<file path="src/rtl/instruction_fetch_pkg.sv">
// Shared definitions for the fetch stage: datapath widths, opcode map and
// instruction field helpers.
package instruction_fetch_pkg;

  localparam int unsigned AddrWidth   = 16;
  localparam int unsigned InstrWidth  = 28;
  localparam int unsigned OpcodeWidth = 4;

  // Instruction layout: [27:24] opcode, [23:16] short operand (JMP target), [15:0] rest
  localparam int unsigned OpcodeLsb   = InstrWidth - OpcodeWidth;
  localparam int unsigned JmpTgtWidth = 8;
  localparam int unsigned JmpTgtLsb   = OpcodeLsb - JmpTgtWidth;

  typedef enum logic [OpcodeWidth-1:0] {
    OpNop   = 4'h0,
    OpAdd   = 4'h1,
    OpSub   = 4'h2,
    OpAnd   = 4'h3,
    OpOr    = 4'h4,
    OpLoad  = 4'h5,
    OpStore = 4'h6,
    OpBle   = 4'h7,
    OpJmp   = 4'h8
  } opcode_e;

  function automatic logic [OpcodeWidth-1:0] get_opcode(input logic [InstrWidth-1:0] instr);
    return instr[InstrWidth-1:OpcodeLsb];
  endfunction

  function automatic logic [AddrWidth-1:0] get_jmp_target(input logic [InstrWidth-1:0] instr);
    return {{(AddrWidth - JmpTgtWidth){1'b0}}, instr[OpcodeLsb-1:JmpTgtLsb]};
  endfunction

endpackage

</file>
<file path="src/rtl/instruction_fetch_pc_register.sv">
// Program counter register: parallel load takes priority over increment,
// increment wraps silently at the top of the address space.
module instruction_fetch_pc_register #(
  parameter int unsigned Width = 16
) (
  input  logic             i_clk,
  input  logic             i_rst_n,
  input  logic             i_load,
  input  logic [Width-1:0] i_load_value,
  input  logic             i_incr,
  output logic [Width-1:0] o_pc
);

  logic [Width-1:0] r_pc;

  // PC update: load wins over increment, otherwise hold
  always_ff @(posedge i_clk or negedge i_rst_n) begin
    if (!i_rst_n) begin
      r_pc <= '0;
    end else if (i_load) begin
      r_pc <= i_load_value;
    end else if (i_incr) begin
      r_pc <= r_pc + Width'(1);
    end
  end

  assign o_pc = r_pc;

endmodule

</file>
<file path="src/rtl/instruction_fetch.sv">
// Instruction fetch stage: drives the PC to an asynchronous ROM, registers the
// returned instruction for decode, consumes JMPs internally and honours
// stall, halt and execute-stage redirects.
module instruction_fetch
  import instruction_fetch_pkg::*;
(
  input  logic                  Clock,
  input  logic                  Reset,
  output logic [AddrWidth-1:0]  oRomAddress,
  input  logic [InstrWidth-1:0] iRomInstruction,
  output logic [InstrWidth-1:0] oInstruction,
  output logic [AddrWidth-1:0]  oInstructionPC,
  output logic                  oValid,
  input  logic                  iReady,
  input  logic                  iRedirect,
  input  logic [AddrWidth-1:0]  iRedirectTarget,
  input  logic                  iHalt
);

  typedef enum logic [1:0] {
    StBoot   = 2'd0,
    StRun    = 2'd1,
    StHalted = 2'd2
  } state_e;

  state_e r_state, w_state_next;

  logic [AddrWidth-1:0]  w_pc;
  logic                  w_pc_load;
  logic [AddrWidth-1:0]  w_pc_load_value;
  logic                  w_pc_incr;
  logic                  w_redirect;
  logic                  w_fetch;
  logic                  w_is_jmp;

  logic [InstrWidth-1:0] r_instr, w_instr_next;
  logic [AddrWidth-1:0]  r_instr_pc, w_instr_pc_next;
  logic                  r_valid, w_valid_next;

  instruction_fetch_pc_register #(
    .Width(AddrWidth)
  ) u_pc_register (
    .i_clk       (Clock),
    .i_rst_n     (Reset),
    .i_load      (w_pc_load),
    .i_load_value(w_pc_load_value),
    .i_incr      (w_pc_incr),
    .o_pc        (w_pc)
  );

  assign oRomAddress = w_pc;

  // State register
  always_ff @(posedge Clock or negedge Reset) begin
    if (!Reset) begin
      r_state <= StBoot;
    end else begin
      r_state <= w_state_next;
    end
  end

  // Next state: one boot cycle, then halt toggles between run and halted
  always_comb begin
    w_state_next = r_state;
    unique case (r_state)
      StBoot:   w_state_next = StRun;
      StRun:    if (iHalt) w_state_next = StHalted;
      StHalted: if (!iHalt) w_state_next = StRun;
      default:  w_state_next = StBoot;
    endcase
  end

  // Redirects are dropped while booting; a fetch also needs the output slot free
  assign w_redirect = iRedirect && (r_state != StBoot);
  assign w_fetch    = (r_state == StRun) && !iHalt && !iRedirect && (!r_valid || iReady);
  assign w_is_jmp   = (get_opcode(iRomInstruction) == OpJmp);

  // Datapath next-state: redirect beats fetch; JMPs retarget the PC and leave a bubble
  always_comb begin
    w_pc_load       = 1'b0;
    w_pc_load_value = w_pc;
    w_pc_incr       = 1'b0;
    w_instr_next    = r_instr;
    w_instr_pc_next = r_instr_pc;
    w_valid_next    = r_valid;
    if (w_redirect) begin
      w_pc_load       = 1'b1;
      w_pc_load_value = iRedirectTarget;
      w_valid_next    = 1'b0;
    end else if (w_fetch) begin
      if (w_is_jmp) begin
        w_pc_load       = 1'b1;
        w_pc_load_value = get_jmp_target(iRomInstruction);
        w_valid_next    = 1'b0;
      end else begin
        w_pc_incr       = 1'b1;
        w_instr_next    = iRomInstruction;
        w_instr_pc_next = w_pc;
        w_valid_next    = 1'b1;
      end
    end
  end

  // Output register presented to decode
  always_ff @(posedge Clock or negedge Reset) begin
    if (!Reset) begin
      r_instr    <= '0;
      r_instr_pc <= '0;
      r_valid    <= 1'b0;
    end else begin
      r_instr    <= w_instr_next;
      r_instr_pc <= w_instr_pc_next;
      r_valid    <= w_valid_next;
    end
  end

  assign oInstruction   = r_instr;
  assign oInstructionPC = r_instr_pc;
  assign oValid         = r_valid;

endmodule

</file>
<file path="config.mk">
export PLATFORM = ihp-sg13g2
export DESIGN_NAME = instruction_fetch
export DESIGN_NICKNAME = d
export VERILOG_FILES = /design/src/rtl/instruction_fetch_pkg.sv /design/src/rtl/instruction_fetch_pc_register.sv /design/src/rtl/instruction_fetch.sv
export SDC_FILE = /design/constraint.sdc
export NUM_CORES = 1
export LEC_CHECK = 0
export ABC_CLOCK_PERIOD_IN_PS = 1800
export BUFFER_PORTS_ARGS = -buffer_cell sg13g2_buf_2
export CORE_UTILIZATION = 35
export DETAILED_ROUTE_END_ITERATION = 12
export GPL_TIMING_DRIVEN = 0
export MAX_ROUTING_LAYER = Metal4
export PLACE_DENSITY = 0.63
export SETUP_SLACK_MARGIN = 0.2
export SLEW_MARGIN = 15
export SYNTH_ARGS = -nofsm -noshare
export SYNTH_HDL_FRONTEND = slang
export SYNTH_SLANG_ARGS = --single-unit
</file>
<file path="constraint.sdc">
create_clock -name Clock -period 1.8 [get_ports Clock]
set_clock_uncertainty 0.05 [all_clocks]
set_input_delay 0.18 -clock Clock [delete_from_list [all_inputs] [get_ports Clock]]
set_output_delay 0.18 -clock Clock [all_outputs]
set_load 0.02 [all_outputs]
</file>
==> metrics.csv, run 1 <==
stage,metric,value,unit
timing,Final Hold Fails,0,
floorplanning,Rows,31,
critical_path,Worst R2R Setup Slack,0.32,ns
drt,Metal3 WL post-DR,5780,um
synth,compound-cell area share of the yosys netlist,0.0769,
hold_path,Hold EP,oInstruction[16],
finish,most frequent cells in the layout,"112 x buf_2, 63 x dfrbpq_1, 41 x mux2_1, 41 x dlygate4sd3_1, 32 x buf_1",
drt,wl on Metal2,7150,um
critical_path,CP startpoint kind,flip-flop,
power_and_ir_drop,power per cell area,807,nW/um^2
floorplanning,Die ar.,24600,um^2
critical_path,Critical Path Sink Type,flip-flop,
clock_tree,H-tree levels,4,
grt,number of global-route vias before repair,2717,
synth,xor/xnor share of the synthesized area,0.00839,
hold_path,HP Start,iRomInstruction[16],
finish,Non-Filler Instances,440,
drt,detailed-route via count,2578,
finish,"most common cell after layout, fill and taps aside",buf_2,
synth,post-synthesis mux area share,0.147,
synth,post-synthesis simple-gate area fraction,0.149,
drt,DRT iter0 DRCs,135,
synth,largest family of logic cells by synthesized area,simple AND/OR/NAND/NOR gates,
finish,fill count,792,
synth,synthesized instance count,246,
floorplanning,die height,157,um
synth,Synth Register Bits,63,
placement,I/O Buffers,109,
timing,max-fanout violation count,1,
critical_path,worst r2r dst,oInstruction[26],
drt,WL final,13200,um
floorplanning,number of tapcells,0,
drt,first-pass iteration count of the detailed router,4,
power_and_ir_drop,leakage power,480,nW
synth,YS warnings,1,
synth,sequential cell area fraction in the yosys report,0.595,
finish,# diodes,0,
critical_path,Setup Crit Path Kind,reg -> reg,
clock_tree,clock-pin slew of the registers on the worst-case setup and hold paths,0.03,ns
timing,Worst-Margin Slew,0.302,ns
drt,routed len/inst,29.9,um
hold_path,Hold WC Path Type,in -> reg,
grt,antenna violations before repair,0,
run_status,status,"complete, but fails checks",
drt,Antenna Nets Post-Route,0,
timing,setup tns final,0,ns
synth,Netlist Area Pre-Place,5190,um^2
grt,GRT Util Overall,0.101,
floorplanning,I/O pin total,110,
floorplanning,width of the die,157,um
synth,"Avg Cell Area, Syn",21.1,um^2
drt,drc violations,0,
run_status,failing checks,max-fanout violations,
clock_tree,Root Buffer Master,buf_4,
grt,global route total overflow,0,
grt,first-pass GRT wire length,19600,um
timing,RSZ-0062 raised after global routing,no,
placement,dpl cells,378,
synth,Syn Nets,295,
placement,gpl congestion,0.618,
clock_tree,CTS tree,done,
critical_path,Worst Path Max Fanout,8,
critical_path,worst r2r src,r_state[1],
power_and_ir_drop,maximum vdd ir drop,8.97,mV
critical_path,required time worst endpoint,1.96,ns
timing,relative slew slack,0.880,
synth,Synth top area share,0.595,
timing,FMAX,675,MHz
synth,Synth area leaders,"dfrbpq_1 59%, mux2_1 14%, o21ai_1 3.5%",
timing,final hold slack,0.0147,ns
timing,crit share post-route,0.823,
critical_path,CP arrival,1.65,ns
drt,Metal4 wire length,229,um
timing,max-slew violations,0,
clock_tree,Skew-Pair Late Insertion Delay,0.33,ns
timing,Final Setup Violations,0,
clock_tree,cts bufs inserted,17,
floorplanning,Initial Util,0.365,
clock_tree,deepest clock path buffer count,2,
clock_tree,CTS sink count,63,
grt,largest net degree at the start of global routing,17,
critical_path,Worst Reg-to-Reg Cells,9,
floorplanning,core area,14200,um^2
hold_path,worst hold stages,2,
drt,vias per cell,5.86,
flow_run,Max Cap Viol,0,
synth,Synth cell types,28,
placement,final HPWL from detailed placement,10000,um
timing,crit path time final,1.48,ns
finish,share of cells above drive strength 1,0.311,
finish,nets,490,
finish,synthesis-to-layout area growth,43.8,%
synth,"area leader, netlist",dfrbpq_1,
finish,fin util,0.525,
synth_stat cells, drive strengths merged:
library cell / number
dfrbpq: 63
mux2: 42
o21ai: 20
nand2: 18
nand3: 13
buf: 12
nand4: 11
nor2: 11
a21oi: 6
inv: 6
a22oi: 5
or3: 5
a21o: 4
a221oi: 4
and3: 4
nor3: 4
nand2b: 3
nor2b: 3
and2: 2
nand3b: 2
nor4: 2
or2: 2
xor2: 2
or4: 1
xnor2: 1
report_power, final:
group          switching (W)  internal, W  total, W
clock               0.000389     0.000670   0.00106
combinational       0.000943     0.000874   0.00182
sequential          0.000337      0.00281   0.00314
flip-flops by register name, indices dropped and copies added, names as in the netlist:
name and count:
r_state 2, oValid 1, u_pc_register.o_pc 16, oInstruction 28, oInstructionPC 16
cells by family after synthesis:
logic type / count (synthesis)
compound gates: 39
flops: 63
mux: 42
simple gates: 81
xor+xnor: 3
buf+inv: 18
routing by layer:
metal | up-vias | global-route usage | share of wire
Metal5 | - | - | 0
Metal3 | 43 | 0.115 | 0.44
Metal1 | 1332 | - | -
Metal4 | 0 | 0.00130 | 0.017
Metal2 | 1203 | 0.184 | 0.54
through the flow:
stage | setup slack (ns) | area [um^2] | power [W]
final | 0.318 | 7460 | 0.00602
after global routing | 0.213 | 7460 | 0.00632
after CTS | 0.232 | 7350 | 0.00605
after detailed placement | -0.0960 | 6350 | 0.00492
after global placement | 0.200 | 6180 | 0.00486
after floorplan | 0.434 | 5190 | 0.00410
layout make-up:
| cell class | instances | area [um^2] | share of cell area |
|---|---|---|---|
| Sequential cell | 63 | 3090 | 0.413 |
| Multi-Input combinational cell | 165 | 1990 | 0.266 |
| Timing Repair Buffer | 176 | 1870 | 0.251 |
| Clock buffer | 17 | 392 | 0.0525 |
| Buffer | 12 | 90.7 | 0.0122 |
| Inverter | 6 | 32.7 | 0.00438 |
| Clock inverter | 1 | 5.44 | 0.000729 |
critical path: stages, from the launching register on:
cell and delay (ns):
dfrbpq_1 0.21, nand2b_2 0.14, nor4_2 0.23, nand2_1 0.11, buf_2 0.12, buf_4 0.11
buf_1 0.11, buf_4 0.12, a22oi_1 0.11, inv_1 0.05
how the worst max path moves through the flow:
stage	end	start	slack, ns
2_1_floorplan	u_pc_register.o_pc[15]	u_pc_register.o_pc[2]	0.43
4_1_cts	oInstructionPC[12]	r_state[0]	0.23
3_3_place_gp	u_pc_register.o_pc[15]	u_pc_register.o_pc[2]	0.20
6_report	oInstruction[26]	r_state[1]	0.32
5_1_grt	oInstruction[26]	r_state[1]	0.21
3_5_place_dp	oInstructionPC[12]	iRomInstruction[25]	-0.1
what timing repair did:
item	CTS	global route
setup buffers	2	1
pin swaps	1	1
hold endpoints to repair	37	5
endpoints found under the setup margin	16	18
gates resized for setup	3	4
hold buffers	36	5
(Power assumes the default switching activity.)
==> inputs of run 2 (changes only) <==
--- a/config.mk
+++ b/config.mk
@@ -5,7 +5,7 @@
 export SDC_FILE = /design/constraint.sdc
 export NUM_CORES = 1
 export LEC_CHECK = 0
-export ABC_CLOCK_PERIOD_IN_PS = 1800
+export ABC_CLOCK_PERIOD_IN_PS = 1410
 export BUFFER_PORTS_ARGS = -buffer_cell sg13g2_buf_2
 export CORE_UTILIZATION = 35
 export DETAILED_ROUTE_END_ITERATION = 12
==> constraint.sdc (replaced) <==
create_clock -name Clock -period 1.41 [get_ports Clock]
set_clock_uncertainty 0.05 [all_clocks]
set_input_delay 0.141 -clock Clock [delete_from_list [all_inputs] [get_ports Clock]]
set_output_delay 0.141 -clock Clock [all_outputs]
set_load 0.02 [all_outputs]
==> run 2 against run 1 <==
Compared with the run above: design area increased by 12%; sequential share of layout area decreased by 4.1 points; clock power increased by 42%; power increased by 37%; critical path depth decreased by 1; cell count increased by 14%; critical endpoint is now oInstructionPC[3]; hold slack improved by 0.096 ns; die area unchanged; the flow still finishes with violations (max-fanout violations); routed wire length increased by 7.1%.
==> metrics.csv, run 2 (same netlist as run 1, synthesis figures left out) <==
stage,metric,value,unit,change
power_and_ir_drop,total power,0.00825,W,+37%
critical_path,Setup Crit Path Kind,reg -> reg,,
critical_path,CP startpoint kind,flip-flop,,
finish,"most common cell after layout, fill and taps aside",buf_2,,
timing,max-fanout violation count,1,,unchanged
floorplanning,Rows,31,,unchanged
critical_path,worst r2r dst,oInstructionPC[3],,
timing,relative slew slack,0.901,,+0.0216
clock_tree,H-tree levels,4,,unchanged
drt,WL final,14100,um,+7.1%
floorplanning,Die ar.,24600,um^2,unchanged
power_and_ir_drop,leakage power,438,nW,-8.8%
critical_path,Worst Reg-to-Reg Cells,8,,-1
critical_path,worst path cell trace,nand2b_2 -> nor4_2 -> nand2_1 -> buf_2 -> buf_8 -> buf_8 -> buf_16 -> mux2_1,,
finish,most frequent cells in the layout,"125 x buf_2, 66 x buf_1, 53 x dfrbpq_1",,
drt,routed len/inst,28.0,um,-6.4%
critical_path,CP arrival,1.41,ns,-0.24 ns
timing,FMAX,808,MHz,+20%
floorplanning,Initial Util,0.365,,unchanged
placement,gpl congestion,0.615,,-0.57%
floorplanning,core area,14200,um^2,unchanged
finish,area of the multi-input gates,2010,um^2,+1.4%
floorplanning,width of the die,157,um,unchanged
critical_path,required time worst endpoint,1.58,ns,-0.38 ns
drt,first-pass iteration count of the detailed router,4,,unchanged
finish,fill count,764,,-3.5%
timing,Final Setup Violations,0,,unchanged
clock_tree,Skew-Pair Late Insertion Delay,0.34,ns,about the same
clock_tree,deepest clock path buffer count,2,,unchanged
power_and_ir_drop,maximum vdd ir drop,33.6,mV,+270%
timing,crit share post-route,0.878,,+0.0544
floorplanning,number of tapcells,0,,unchanged
drt,drc violations,0,,unchanged
timing,Worst-Margin Slew,0.248,ns,-0.0542 ns
placement,final HPWL from detailed placement,10200,um,+1.5%
timing,max-slew violations,0,,unchanged
grt,number of global-route vias before repair,2890,,+6.4%
placement,I/O Buffers,109,,unchanged
clock_tree,CTS tree,done,,
drt,detailed-route via count,2754,,+6.8%
timing,Final Hold Fails,0,,unchanged
clock_tree,CTS sink count,63,,unchanged
flow_run,Max Cap Viol,0,,unchanged
grt,global route total overflow,0,,unchanged
run_status,status,"complete, but fails checks",,
drt,DRT iter0 DRCs,156,,+16%
grt,first-pass GRT wire length,20700,um,+5.6%
drt,Antenna Nets Post-Route,0,,unchanged
timing,RSZ-0062 raised after global routing,yes,,
grt,GRT Util Overall,0.107,,+0.00542
finish,share of cells above drive strength 1,0.354,,+0.0425
critical_path,Worst R2R Setup Slack,0.17,ns,-0.15 ns
grt,antenna violations before repair,0,,unchanged
floorplanning,I/O pin total,110,,unchanged
critical_path,Critical Path Sink Type,flip-flop,,
hold_path,Hold WC Path Type,in -> async,,
floorplanning,die height,157,um,unchanged
critical_path,Worst Path Max Fanout,8,,unchanged
clock_tree,Root Buffer Master,buf_4,,
clock_tree,clock-pin slew of the registers on the worst-case setup and hold paths,0.03,ns,about the same
finish,sequential standard cell area,3100,um^2,+0.59%
critical_path,Worst setup endpoint,oInstructionPC[3],,
run_status,failing checks,max-fanout violations,,
critical_path,CP max stage delay,0.19,ns,-0.04 ns
critical_path,Most Frequent Cell on Critical Path,buf_8,,
timing,crit path time final,1.24,ns,-0.244 ns
drt,vias per cell,5.48,,-6.6%
grt,largest net degree at the start of global routing,17,,unchanged
clock_tree,cts bufs inserted,17,,unchanged
critical_path,worst setup path start,r_state[1],,
critical_path,worst r2r src,r_state[1],,
finish,# diodes,0,,unchanged
finish,number of flip-flops in the largest register,28,,unchanged
finish,synthesis-to-layout area growth,60.7,%,
finish,nets,539,,+10%
finish,fin util,0.586,,+0.0616
power_and_ir_drop,power per cell area,989,nW/um^2,+23%
critical_path,critical path's slowest cell,dfrbpq_2,,
==> run 2: repair_timing <==
item	in CTS	in global routing
setup buffers	22	27
gates resized for setup	46	18
hold buffers	45	0
pin swaps	10	16
endpoints found under the setup margin	59	59
gates cloned	0	0
hold endpoints to repair	46	0
==> run 2: worst min-delay path by stage <==
stage	to	slack (ns)
4_1_cts	u_pc_register.o_pc[8]	0.11
3_3_place_gp	oInstructionPC[1]	0.23
3_5_place_dp	oInstructionPC[13]	0.23
6_report	u_pc_register.o_pc[7]	0.11
2_1_floorplan	r_state[0]	0.16
5_1_grt	u_pc_register.o_pc[7]	0.10
==> run 2: final cells by class <==
class,count,area share
plain buffers,12,0.0220
clock buffers,31,0.0592
clock inverters,1,0.000653
inverters,6,0.00392
multi-input cells,165,0.241
flip-flops and latches,63,0.372
repair buffers,225,0.301
==> run 2: stage by stage <==
| step | TNS (ns) | hold WS, ns | setup slack [ns] | cells | instance area, um^2 |
|---|---|---|---|---|---|
| 2_1_floorplan | 0 | 0.165 | 0.171 | 246 | 5210 |
| 3_3_place_gp | -0.553 | 0.226 | -0.101 | 355 | 6190 |
| 3_5_place_dp | -7.07 | 0.233 | -0.418 | 377 | 6350 |
| 4_1_cts | 0 | 0.106 | 0.152 | 476 | 8010 |
| 5_1_grt | 0 | 0.105 | 0.113 | 503 | 8340 |
| 6_report | 0 | 0.111 | 0.172 | 503 | 8340 |
==> run 2: routing by layer <==
layer	wire (um)	part of all wire	global-route usage	vias to the layer above
Metal5	0	0	-	-
Metal4	278	0.020	0	0
Metal3	6000	0.43	0.122	48
Metal2	7810	0.55	0.194	1266
Metal1	-	-	-	1440
==> run 2: power by group <==
part | internal (W) | total [W] | switching, W
logic | 0.00139 | 0.00273 | 0.00134
registers | 0.00361 | 0.00401 | 0.000402
clock network | 0.000968 | 0.00151 | 0.000542
==> run 2: worst max-delay path: cells and delay by family, from the launching register on <==
kind | cells | cell delay, ns
flops | 1 | 0.19
buf+inv | 4 | 0.36
mux | 1 | 0.13
simple gates | 3 | 0.39
==> inputs of run 3 (changes only) <==
--- a/config.mk
+++ b/config.mk
@@ -11,7 +11,7 @@
 export DETAILED_ROUTE_END_ITERATION = 12
 export GPL_TIMING_DRIVEN = 0
 export MAX_ROUTING_LAYER = Metal4
-export PLACE_DENSITY = 0.63
+export PLACE_DENSITY_LB_ADDON = 0.1
 export SETUP_SLACK_MARGIN = 0.2
 export SLEW_MARGIN = 15
 export SYNTH_ARGS = -nofsm -noshare
==> run 3 against run 2 <==
Compared with the run above: the run still ends with max-fanout violations unresolved; global-route usage hardly changed; cell count is the same; register-to-register slack worse by 0.07 ns; fmax shrank 5.6%; non-clock buffer count up 2; count of clock-buffer cells in the layout decreased by 2; hold slack worse by 0.0058 ns; sequential share of layout area fell by 0.68 points; worst setup slack got worse by 0.073 ns; core utilization rose by 1.1 points; design area is 1.9% higher; largest cell class unchanged.
==> metrics.csv, run 3 (same netlist as run 1, synthesis figures left out) <==
stage,metric,value,unit,change
grt,first-pass GRT wire length,20600,um,-0.35%
drt,routed len/inst,27.8,um,-0.77%
power_and_ir_drop,sw frac,0.274,,-0.00312
critical_path,CP max stage delay,0.19,ns,about the same
critical_path,required time worst endpoint,1.57,ns,about the same
power_and_ir_drop,power per cell area,971,nW/um^2,-1.9%
floorplanning,Die ar.,24600,um^2,unchanged
placement,I/O Buffers,109,,unchanged
power_and_ir_drop,Internal,0.00599,W,+0.40%
power_and_ir_drop,clock power share,0.180,,-0.003
floorplanning,number of tapcells,0,,unchanged
placement,gpl congestion,0.605,,-1.7%
finish,"most common cell after layout, fill and taps aside",buf_2,,
timing,Worst-Margin Slew,0.274,ns,+0.0268 ns
timing,max-slew violations,0,,unchanged
grt,antenna violations before repair,0,,unchanged
clock_tree,Root Buffer Master,buf_4,,
clock_tree,CTS tree,done,,
finish,share of cells above drive strength 1,0.372,,+0.0179
placement,final HPWL from detailed placement,10000,um,-1.4%
grt,largest net degree at the start of global routing,17,,unchanged
timing,crit path time final,1.31,ns,+0.0734 ns
floorplanning,Initial Util,0.365,,unchanged
grt,grt Metal2 use,0.192,,-0.00204
finish,nets,541,,+0.37%
floorplanning,die height,157,um,unchanged
timing,crit share post-route,0.930,,+0.0520
power_and_ir_drop,sw power,0.00226,W,-1.2%
clock_tree,Skew-Pair Late Insertion Delay,0.33,ns,about the same
finish,fin util,0.597,,+0.0110
power_and_ir_drop,Seq pwr share,0.486,,about the same
run_status,failing checks,max-fanout violations,,
timing,FMAX,763,MHz,-5.6%
floorplanning,I/O pin total,110,,unchanged
critical_path,Critical Path Sink Type,flip-flop,,
drt,drc violations,0,,unchanged
clock_tree,H-tree levels,4,,unchanged
critical_path,Most Frequent Cell on Critical Path,buf_8,,
timing,final hold slack,0.105,ns,-0.00582 ns
timing,max-fanout violation count,1,,unchanged
grt,GRT Util Overall,0.106,,-0.000452
critical_path,CP startpoint kind,flip-flop,,
floorplanning,width of the die,157,um,unchanged
drt,Antenna Nets Post-Route,0,,unchanged
grt,Metal4 Use GR,0.00241,,+0.00241
timing,RSZ-0062 raised after global routing,yes,,
finish,number of flip-flops in the largest register,28,,unchanged
finish,# diodes,0,,unchanged
hold_path,Hold WC Path Type,in -> async,,
clock_tree,cts bufs inserted,17,,unchanged
power_and_ir_drop,leakage power,437,nW,about the same
drt,vias per cell,5.52,,+0.84%
timing,relative slew slack,0.891,,-0.0107
critical_path,Setup Crit Path Kind,reg -> reg,,
floorplanning,Rows,31,,unchanged
finish,synthesis-to-layout area growth,63.7,%,
drt,first-pass iteration count of the detailed router,4,,unchanged
grt,global route total overflow,0,,unchanged
critical_path,critical path's slowest cell,dfrbpq_2,,
critical_path,Worst Path Max Fanout,5,,-3
grt,number of global-route vias before repair,2946,,+1.9%
drt,DRT iter0 DRCs,162,,+3.8%
grt,Top Usage Layer GRT,Metal2,,
timing,Final Setup Violations,0,,unchanged
clock_tree,CTS sink count,63,,unchanged
drt,WL final,14000,um,-0.77%
timing,Final Hold Fails,0,,unchanged
grt,Metal3 Usage GRT,0.121,,-0.00144
clock_tree,clock-pin slew of the registers on the worst-case setup and hold paths,0.03,ns,about the same
critical_path,worst path cell trace,nand2b_2 -> nor4_2 -> nand2_1 -> buf_2 -> buf_8 -> buf_1 -> buf_8 -> mux2_1,,
floorplanning,core area,14200,um^2,unchanged
drt,detailed-route via count,2777,,+0.84%
power_and_ir_drop,maximum vdd ir drop,12.8,mV,-62%
run_status,status,"complete, but fails checks",,
clock_tree,deepest clock path buffer count,2,,unchanged
critical_path,CP arrival,1.48,ns,+0.07 ns
finish,most frequent cells in the layout,"126 x buf_2, 59 x buf_1, 53 x dfrbpq_1",,
power_and_ir_drop,Comb pwr share,0.334,,+0.003
flow_run,Max Cap Viol,0,,unchanged
## run 3: final cells by class
| type | instances | area [um^2] |
|---|---|---|
| clock buffer | 29 | 479 |
| buffer | 12 | 220 |
| timing repair buffer | 227 | 2630 |
| inverter | 6 | 32.7 |
| multi-input combinational | 165 | 2030 |
| clock inverter | 1 | 5.44 |
| fill | 738 | 5730 |
| sequential | 63 | 3100 |
## run 3: final timing paths
kind | end | slack [ns] | cells past startpoint | startpoint
hold reg to reg | oInstructionPC[1] | 0.24 | 2 | oInstructionPC[1]
setup / recovery | oInstruction[18] | 0.1 | 8 | r_state[1]
hold / removal | u_pc_register.o_pc[13] | 0.11 | 2 | Reset
min in group Clock | u_pc_register.o_pc[8] | 0.14 | 4 | iRedirect
setup reg to reg | oInstruction[18] | 0.1 | 8 | r_state[1]
max in group asynchronous | oInstructionPC[11] | 0.56 | 4 | Reset
## run 3: worst max-delay path: cells and delay by family (launching register included)
kind / cells / cell delay (ns)
DFF: 1 / 0.19
and+or+nand+nor: 3 / 0.43
muxes: 1 / 0.13
buffers and inverters: 4 / 0.39
## run 3: repair_timing
action,in CTS,in global routing
endpoints found under the setup margin,59,57
pin swaps,18,25
resized for setup,56,22
hold buffers,45,0
endpoints found under the hold margin,46,0
setup buffers,23,28
## run 3: metrics by stage
step	power [W]	worst slack (ns)	TNS (ns)	instance area, um^2	cells
4_1_cts	0.00812	0.133	0	8110	475
2_1_floorplan	0.00526	0.171	0	5210	246
3_5_place_dp	0.00630	-0.430	-8.29	6350	377
3_3_place_gp	0.00623	-0.132	-1.78	6190	355
6_report	0.00825	0.0991	0	8500	503
5_1_grt	0.00867	0.0163	0	8500	503
## run 3: per-layer routing
metal,share of wire,routed length (um),up-vias
Metal4,0.040,565,0
Metal2,0.53,7480,1252
Metal5,0,0,-
Metal3,0.42,5940,77
Metal1,-,-,1448
## run 3: power by group through the flow
stage / combinational (W) / sequential, W / clock, W
6_report: 0.00275 / 0.00401 / 0.00149
5_1_grt: 0.00297 / 0.00411 / 0.00160
4_1_cts: 0.00257 / 0.00403 / 0.00151
3_5_place_dp: 0.00226 / 0.00404 / 0
3_3_place_gp: 0.00219 / 0.00403 / 0
2_1_floorplan: 0.000822 / 0.00443 / 0
